`src/rtl/uart_msg_tx.sv`:
```
// uart_msg_tx: streams a message of bytes from an external synchronous memory
// out as UART frames (start bit, 8 data bits LSB first, optional parity,
// STOP_BITS stop bits). The next byte is prefetched during the stop bits so
// frames follow each other with no idle gap.
// Optional feature: define UART_PARITY_EN to insert a parity bit after D7.
module uart_msg_tx #(
  parameter int CLKS_PER_BIT = 868,
  parameter int ADDR_WIDTH   = 6,
  parameter int STOP_BITS    = 1,
  parameter bit PARITY_ODD   = 1'b0
) (
  input  logic                  clk,
  input  logic                  rst,
  input  logic                  start,
  input  logic [ADDR_WIDTH-1:0] base_addr,
  input  logic [ADDR_WIDTH:0]   msg_len,
  input  logic                  abort,
  output logic                  ready,
  output logic                  done,
  output logic [ADDR_WIDTH-1:0] mem_raddr,
  input  logic [7:0]            mem_rdata,
  output logic                  uart_tx
);

  localparam int CLK_W = (CLKS_PER_BIT > 1) ? $clog2(CLKS_PER_BIT) : 1;
  localparam int CNT_W = $clog2((2 ** ADDR_WIDTH) + 1);
  localparam logic [CLK_W-1:0] CLK_LAST  = CLK_W'(CLKS_PER_BIT - 1);
  localparam logic [2:0]       STOP_LAST = 3'(STOP_BITS - 1);

`ifdef UART_PARITY_EN
  typedef enum logic [2:0] {IDLE, FETCH, LOAD, START_BIT, DATA, PARITY, STOP} state_t;

  function automatic logic frame_parity(input logic [7:0] b);
    return (^b) ^ PARITY_ODD;
  endfunction

  logic par_q, par_d;
`else
  typedef enum logic [2:0] {IDLE, FETCH, LOAD, START_BIT, DATA, STOP} state_t;

  // Parity sense has no meaning when frames carry no parity bit.
  logic unused_parity_odd;
  assign unused_parity_odd = PARITY_ODD;
`endif

  state_t                state_q, state_d;
  logic [CLK_W-1:0]      clk_cnt_q, clk_cnt_d;
  logic [2:0]            bit_cnt_q, bit_cnt_d;
  logic [CNT_W-1:0]      rem_q, rem_d;
  logic [ADDR_WIDTH-1:0] mem_raddr_q, mem_raddr_d;
  logic                  uart_tx_q, uart_tx_d;
  logic                  done_q, done_d;
  logic                  abort_q, abort_d;
  logic [7:0]            shift_q, shift_d;

  logic bit_end;
  logic last_byte;

  assign bit_end   = (clk_cnt_q == CLK_LAST);
  assign last_byte = (rem_q == CNT_W'(1));

  // Next-state, counter and line-level logic for the frame sequencer.
  always_comb begin
    state_d     = state_q;
    clk_cnt_d   = clk_cnt_q;
    bit_cnt_d   = bit_cnt_q;
    rem_d       = rem_q;
    mem_raddr_d = mem_raddr_q;
    uart_tx_d   = uart_tx_q;
    done_d      = 1'b0;
    abort_d     = abort_q | abort;
    shift_d     = shift_q;
`ifdef UART_PARITY_EN
    par_d       = par_q;
`endif
    case (state_q)
      IDLE: begin
        abort_d   = 1'b0;
        clk_cnt_d = '0;
        bit_cnt_d = '0;
        uart_tx_d = 1'b1;
        if (start) begin
          if (msg_len == '0) begin
            done_d = 1'b1;
          end else begin
            state_d     = FETCH;
            mem_raddr_d = base_addr;
            rem_d       = CNT_W'(msg_len);
          end
        end
      end
      FETCH: begin
        if (abort) begin
          state_d = IDLE;
          rem_d   = '0;
          done_d  = 1'b1;
        end else begin
          state_d = LOAD;
        end
      end
      LOAD: begin
        if (abort || abort_q) begin
          state_d = IDLE;
          rem_d   = '0;
          done_d  = 1'b1;
        end else begin
          state_d   = START_BIT;
          shift_d   = mem_rdata;
`ifdef UART_PARITY_EN
          par_d     = frame_parity(mem_rdata);
`endif
          uart_tx_d = 1'b0;
          clk_cnt_d = '0;
        end
      end
      START_BIT: begin
        clk_cnt_d = clk_cnt_q + 1'b1;
        if (bit_end) begin
          clk_cnt_d = '0;
          bit_cnt_d = '0;
          state_d   = DATA;
          uart_tx_d = shift_q[0];
          shift_d   = {1'b0, shift_q[7:1]};
        end
      end
      DATA: begin
        clk_cnt_d = clk_cnt_q + 1'b1;
        if (bit_end) begin
          clk_cnt_d = '0;
          if (bit_cnt_q == 3'd7) begin
            bit_cnt_d = '0;
`ifdef UART_PARITY_EN
            state_d   = PARITY;
            uart_tx_d = par_q;
`else
            state_d   = STOP;
            uart_tx_d = 1'b1;
            if (!last_byte) mem_raddr_d = mem_raddr_q + 1'b1;
`endif
          end else begin
            bit_cnt_d = bit_cnt_q + 1'b1;
            uart_tx_d = shift_q[0];
            shift_d   = {1'b0, shift_q[7:1]};
          end
        end
      end
`ifdef UART_PARITY_EN
      PARITY: begin
        clk_cnt_d = clk_cnt_q + 1'b1;
        if (bit_end) begin
          clk_cnt_d = '0;
          bit_cnt_d = '0;
          state_d   = STOP;
          uart_tx_d = 1'b1;
          if (!last_byte) mem_raddr_d = mem_raddr_q + 1'b1;
        end
      end
`endif
      STOP: begin
        clk_cnt_d = clk_cnt_q + 1'b1;
        // Prefetched byte is valid in the second cycle of the first stop bit.
        if (bit_cnt_q == '0 && clk_cnt_q == CLK_W'(1)) begin
          shift_d = mem_rdata;
`ifdef UART_PARITY_EN
          par_d   = frame_parity(mem_rdata);
`endif
        end
        if (bit_end) begin
          clk_cnt_d = '0;
          if (bit_cnt_q == STOP_LAST) begin
            bit_cnt_d = '0;
            if (last_byte || abort_q || abort) begin
              state_d = IDLE;
              rem_d   = '0;
              done_d  = 1'b1;
            end else begin
              rem_d     = rem_q - 1'b1;
              state_d   = START_BIT;
              uart_tx_d = 1'b0;
            end
          end else begin
            bit_cnt_d = bit_cnt_q + 1'b1;
          end
        end
      end
      default: begin
        state_d   = IDLE;
        uart_tx_d = 1'b1;
      end
    endcase
  end

  // Control state; async reset drives the line idle immediately.
  always_ff @(posedge clk or posedge rst) begin
    if (rst) begin
      state_q     <= IDLE;
      clk_cnt_q   <= '0;
      bit_cnt_q   <= '0;
      rem_q       <= '0;
      mem_raddr_q <= '0;
      uart_tx_q   <= 1'b1;
      done_q      <= 1'b0;
      abort_q     <= 1'b0;
    end else begin
      state_q     <= state_d;
      clk_cnt_q   <= clk_cnt_d;
      bit_cnt_q   <= bit_cnt_d;
      rem_q       <= rem_d;
      mem_raddr_q <= mem_raddr_d;
      uart_tx_q   <= uart_tx_d;
      done_q      <= done_d;
      abort_q     <= abort_d;
    end
  end

  // Byte shifter (data only, no reset needed).
  always_ff @(posedge clk) begin
    shift_q <= shift_d;
`ifdef UART_PARITY_EN
    par_q   <= par_d;
`endif
  end

  assign ready     = (state_q == IDLE);
  assign done      = done_q;
  assign mem_raddr = mem_raddr_q;
  assign uart_tx   = uart_tx_q;

endmodule

```
`config.mk`:
```
export PLATFORM = ihp-sg13g2
export DESIGN_NAME = uart_msg_tx
export DESIGN_NICKNAME = d
export VERILOG_FILES = /design/src/rtl/uart_msg_tx.sv
export SDC_FILE = /design/constraint.sdc
export NUM_CORES = 1
export LEC_CHECK = 0
export ABC_AREA = 0
export BUFFER_PORTS_ARGS = -buffer_cell sg13g2_buf_2
export CORE_MARGIN = 25
export CORE_UTILIZATION = 49
export CTS_BUF_LIST = sg13g2_buf_8
export CTS_CLUSTER_DIAMETER = 120
export DETAILED_ROUTE_END_ITERATION = 7
export PLACE_DENSITY_LB_ADDON = 0.05
export SYNTH_ARGS = -nofsm -noshare
export SYNTH_HDL_FRONTEND = slang
export SYNTH_SLANG_ARGS = --single-unit
```
`constraint.sdc`:
```
create_clock -name clk -period 1.15 [get_ports clk]
set_input_delay 0.1725 -clock clk [delete_from_list [all_inputs] [get_ports clk]]
set_output_delay 0.1725 -clock clk [all_outputs]
set_load 0.02 [all_outputs]
```
; ---- After elaboration in Yosys (flattened, before gate mapping)
; Index checks and enable logic that the tools add are counted.
; Widths: inputs -> output; s select.
[word_totals]
register_bits = 40
inputBits = 25
output_inout_bits = 9
[classes]
addsub = 4
bitwise = 2
eq_ne = 23
mux = 57
reduce_logical = 20
[op_table]
columns = operator, n
row1 = $mux 7, 7
row2 = $mux 8, 5
row3 = $mux 3, 12
row4 = $pmux 8 s4, 1
row5 = $mux 6, 5
row6 = $pmux 10 s3, 1
row7 = $ne 2x2->1 const B, 14
row8 = $pmux 7 s4, 1
row9 = $reduce_and 7->1, 3
row10 = $mux 10, 2
row11 = $pmux 3 s6, 1
row12 = $mux 1, 15
row13 = $pmux 3 s4, 1
row14 = $pmux 6 s2, 1
row15 = $reduce_and 6->1, 2
row16 = $reduce_bool 4->1, 3
row17 = $add 10x1->10 const B, 1
row18 = $eq 10x1->1 const B, 1
row19 = $eq 10x10->1 const B, 1
row20 = $eq 3x3->1 const B, 3
row21 = $eq 7x1->1 const B, 1
row22 = $logic_not 7->1, 1
row23 = $sub 7x1->7 const B, 1
row24 = $add 6x1->6 const B, 1
row25 = other kinds (16), 22

; ---- Longest topological paths before layout
[depth]
depth_word = 7
depth_mapped = 8
mapped_depth_nobuf = 5

; ---- Least setup slack after synthesis
; OpenSTA, ideal clock, no wires.
[synth_path]
path_type = register to register
from = register state_q[1]
to = register mem_raddr_q[1] (netlist: mem_raddr[1])
t_arrival_ns = 1.208
setup_time_ns = 0.127
path_buffers = 2
required_ns = 1.023
path_slack_ns = -0.185
path_stages_with_launch = 8
cell_sequence = dfrbpq_1 -> buf_2 -> nor3_1 -> and2_1 -> a21o_1 -> buf_1 -> and2_1 -> a22oi_1
[synth_between]
elab_chain_cells = 3
word_cells_on_any_way = 10
[synth_lines]
columns = element, line
row1 = from (decl), 46  ; state_t state_q, state_d;
row2 = from (signal assigned), 205  ; state_q <= state_d;
row3 = $logic_not 3->1 (*), n/a
row4 = via ready, 18  ; output logic ready,
row5 = $ne 2x2->1 (no source line) / $reduce_bool 2->1 (equally long branches), n/a
row6 = $reduce_and 6->1 (no source line), n/a
row7 = to (signal assigned), 209  ; mem_raddr_q <= mem_raddr_d;
row8 = to (decl), 50  ; logic [ADDR_WIDTH-1:0] mem_raddr_q, mem_raddr_d;
; Mark *: on every way through the listed nets, which the timed path passes. The rest lies on a longest branch.
; A chain may end at the register's enable or synchronous reset.

; ---- Worst setup path after layout
[layout_path]
from = register clk_cnt_q[6]
to = register rem_q[2]
[layout_between]
elab_chain_cells = 3
[layout_lines]
columns = element, line
row1 = from (decl), 47  ; logic [CLK_W-1:0] clk_cnt_q, clk_cnt_d;
row2 = from (signal assigned), 206  ; clk_cnt_q <= clk_cnt_d;
row3 = $eq 10x10->1, 59  ; assign bit_end = (clk_cnt_q == CLK_LAST);
row4 = $ne 2x2->1 (no source line), n/a
row5 = $reduce_and 7->1 (no source line), n/a
row6 = to (signal assigned), 208  ; rem_q <= rem_d;
row7 = to (decl), 49  ; logic [CNT_W-1:0] rem_q, rem_d;
; No other way between the ends.

==> flow_summary_export.csv <==
group,metric,value,unit
yosys,syn-cell-area,4820,sq um
critical_path,required,1.20,ns
clock_network,htreeDepth,3,
drt,num_vias,2902,
drt,dr.pass1.iters,4,
floorplan,taps,0,
yosys,yosysUniqueCellTypes,31,
timing,fin_ws,-0.137,ns
critical_path,crit_path_cell_trace,"and4_1 > nand4_1 > a221oi_1 > buf_4 > buf_1 > and3_1 > o21ai_1",
yosys,yosysMostFrequentCell,"dfrbpq_1",
drt,wl,10900,microns
clock_network,cts_tree,"done",
timing,tightest_slew,0.234,ns
power,power_density,941,nW/um^2
critical_path,path_class,"reg2reg",
yosys,ys_seq_area_share,40.7,%
global_route,grt_pass1_vias,2898,
drt,wl_metal3,4780,microns
placed_design,hpwl,8380,microns
critical_path,cp.arrival,1.34,ns
yosys,synth_cells,327,
floorplan,floorplan.rows,25,
min_path,min_path_type,"in2reg",
yosys,synth_comb_area_leader,"simple AND/OR/NAND/NOR gates",
yosys,yosys_most_used_dff,"dfrbpq_1",
yosys,synth_seq_cells,40,
clock_network,cts.path.max_buffers,2,
critical_path,cp_num_buf_inv,2,
final_layout,antenna_cells,0,
power,ir_drop,0.00881,V
clock_network,numCtsBuffers,9,
clock_network,path_clk_slew,0.03,ns
run_status,violations,"setup timing",
floorplan,start_util,51.8,%
yosys,synth_area_per_cell,14.7,sq um
critical_path,slowest_delay,0.20,ns
timing,min_period,1.29,ns
timing,slew_headroom,90.7,%
clock_network,clk_latency,0.17,ns
placed_design,gp_congestion,0.497,
floorplan,core,9300,sq um
drt,ant_nets,0,
floorplan,die_h,149,microns
global_route,antenna_found_initial,0,
critical_path,crit_path_top_delay_cell,"a221oi_1",
yosys,synth_mux_area_share,5.65,%
final_layout,drive_gt1_share,23.8,%
placed_design,numPortBuffers,33,
timing,grt_setup_unrepaired,"yes",
drt,highest_layer,"Metal4",
timing,finalHoldViolations,0,
floorplan,fp.dieW,149,microns
critical_path,worst-path-max-fanout,7,
yosys,yosys.area.top_type,"dfrbpq_1",
global_route,grt_pass1_wl,17200,microns
yosys,synth_compound_area_share,19.1,%
critical_path,cp_top_family,"simple AND/OR/NAND/NOR gates",
drt,wl_metal4,564,microns
drt,drc,0,
run_status,status,"finished with violations",
final_layout,fin_util,69.8,%
yosys,synth_common_cells,"dfrbpq_1, o21ai_1, nand2_1",
drt,wl_per_cell,22.6,microns
drt,drt_iter0_drc,177,
drt,viasPerCell,6.00,
yosys,synth_xor_xnor_area_share,0.603,%
yosys,post-synth-top-area-fraction,40.7,%
floorplan,dieArea,22200,sq um
timing,period_share,112,%
final_layout,nFillCells,466,
final_layout,nets,504,
drt,routedLengthmetal2,5580,microns
clock_network,root_buffer,"buf_8",
global_route,grt_usage,6.77,%
critical_path,critPathLaunchType,"flop",
clock_network,clock-sinks,40,
clock_network,cts_hold_buf,0,
yosys,synth-simple-area-share,27.8,%
timing,drv_slew,0,
timing,fmax,777,MHz
final_layout,synthToLayoutAreaGrowth,34.9,%
timing,finalSetupViolations,29,
global_route,grt_max_degree,9,
timing,drv_fanout,0,
power,power,0.00611,W
floorplan,pin_count,34,
power,leakage,216,nW
timing,clock-skew-final,0.00428,ns
yosys,yosys-top-cells-area,"dfrbpq_1, o21ai_1, mux2_1",
global_route,grt.overflow.total,0,
run,cap_violations,0,
critical_path,worstSetupEndpointType,"flop",
yosys,yosysWarnings,1,
report_power, final:
group	internal, W	switching [W]	total (W)
combinational	0.00118	0.00125	0.00244
sequential	0.00251	0.000183	0.00270
clock	0.000593	0.000385	0.000977
logic make-up (layout without fill, tap and decap cells):
logic type                count (synthesis)  after routing
and+or+nand+nor                         141            141
AOI/OAI and AO/OA                        90             90
DFF                                      40             40
buffers and inverters                    38            188
muxes                                    15             15
xor gates and xnor gates                  2              2
other                                     1              8
registers in the layout (all words and copies together) (netlist names):
signal	cells
state_q	3
uart_tx	1
bit_cnt_q	3
mem_raddr	6
done	1
abort_q	1
rem_q	7
shift_q	8
clk_cnt_q	10
layout by cell type, fill, tap and decap left out, types with 5 or more instances in the layout:
| master | netlist | layout |
|---|---|---|
| o21ai_1 | 38 | 38 |
| buf_4 | 6 | 5 |
| nor4_2 | 2 | 5 |
| buf_2 | 4 | 58 |
| nand3b_1 | 5 | 5 |
| buf_1 | 7 | 76 |
| nor2_1 | 23 | 19 |
| a221oi_1 | 6 | 6 |
| a21oi_2 | 0 | 5 |
| nand2_1 | 26 | 25 |
| nor3_1 | 11 | 9 |
| tiehi | 1 | 8 |
| nand4_1 | 8 | 8 |
| and3_1 | 11 | 10 |
| dfrbpq_1 | 40 | 33 |
| a22oi_1 | 16 | 16 |
| dfrbpq_2 | 0 | 7 |
| a21o_1 | 12 | 12 |
| inv_1 | 21 | 28 |
| mux2_1 | 15 | 15 |
| and2_1 | 9 | 7 |
| a21oi_1 | 18 | 13 |
| buf_8 | 0 | 21 |
| nand3_1 | 21 | 21 |
stage by stage:
stage                     instance area, sq um  hold WS [ns]  setup slack (ns)  cells  setup TNS [ns]
final                                     6490         0.241            -0.137    484           -2.07
after global routing                      6490         0.235            -0.187    484           -4.60
after CTS                                 6300         0.227            -0.119    481           -2.04
after detailed placement                  5970         0.289            -0.147    459           -2.15
after global placement                    5970         0.283            -0.146    459           -1.76
after floorplan                           4890         0.285           -0.0745    334          -0.429
repair_timing:
action,CTS,global route
setup buffers,6,3
pin swaps,10,31
setup endpoints to repair,30,38
resized for setup,7,32
worst paths after layout:
path / startpoint / endpoint / slack, ns / depth (start not counted)
min in group asynchronous: rst / rem_q[3] / 0.33 / 2
max in group asynchronous: rst / clk_cnt_q[8] / 0.55 / 4
min reg2reg: mem_raddr[5] / mem_raddr[5] / 0.29 / 2
max reg2reg: clk_cnt_q[6] / rem_q[2] / -0.14 / 7
min: msg_len[6] / rem_q[6] / 0.24 / 3
max: clk_cnt_q[6] / rem_q[2] / -0.14 / 7
tightest hold or removal path, delay by kind of cell:
kind                   cells  cell delay, ns
AO/OA/AOI/OAI              2            0.14
buffers and inverters      1            0.06
cell type report:
type	instances	area [sq um]	area share, %
Multi-Input combinational cell	248	2670	41.0
Tie cell	8	58.1	0.894
Inverter	21	114	1.76
Clock buffer	9	212	3.27
Sequential cell	40	1970	30.4
Clock inverter	7	38.1	0.587
Timing Repair Buffer	151	1430	22.1
metal layers:
metal,vias to the layer above,track usage (%)
Metal5,-,0
Metal4,0,0
Metal3,104,10.7
Metal2,1286,17.2
Metal1,1512,-
No activity file was read; power rests on OpenSTA's default activity.
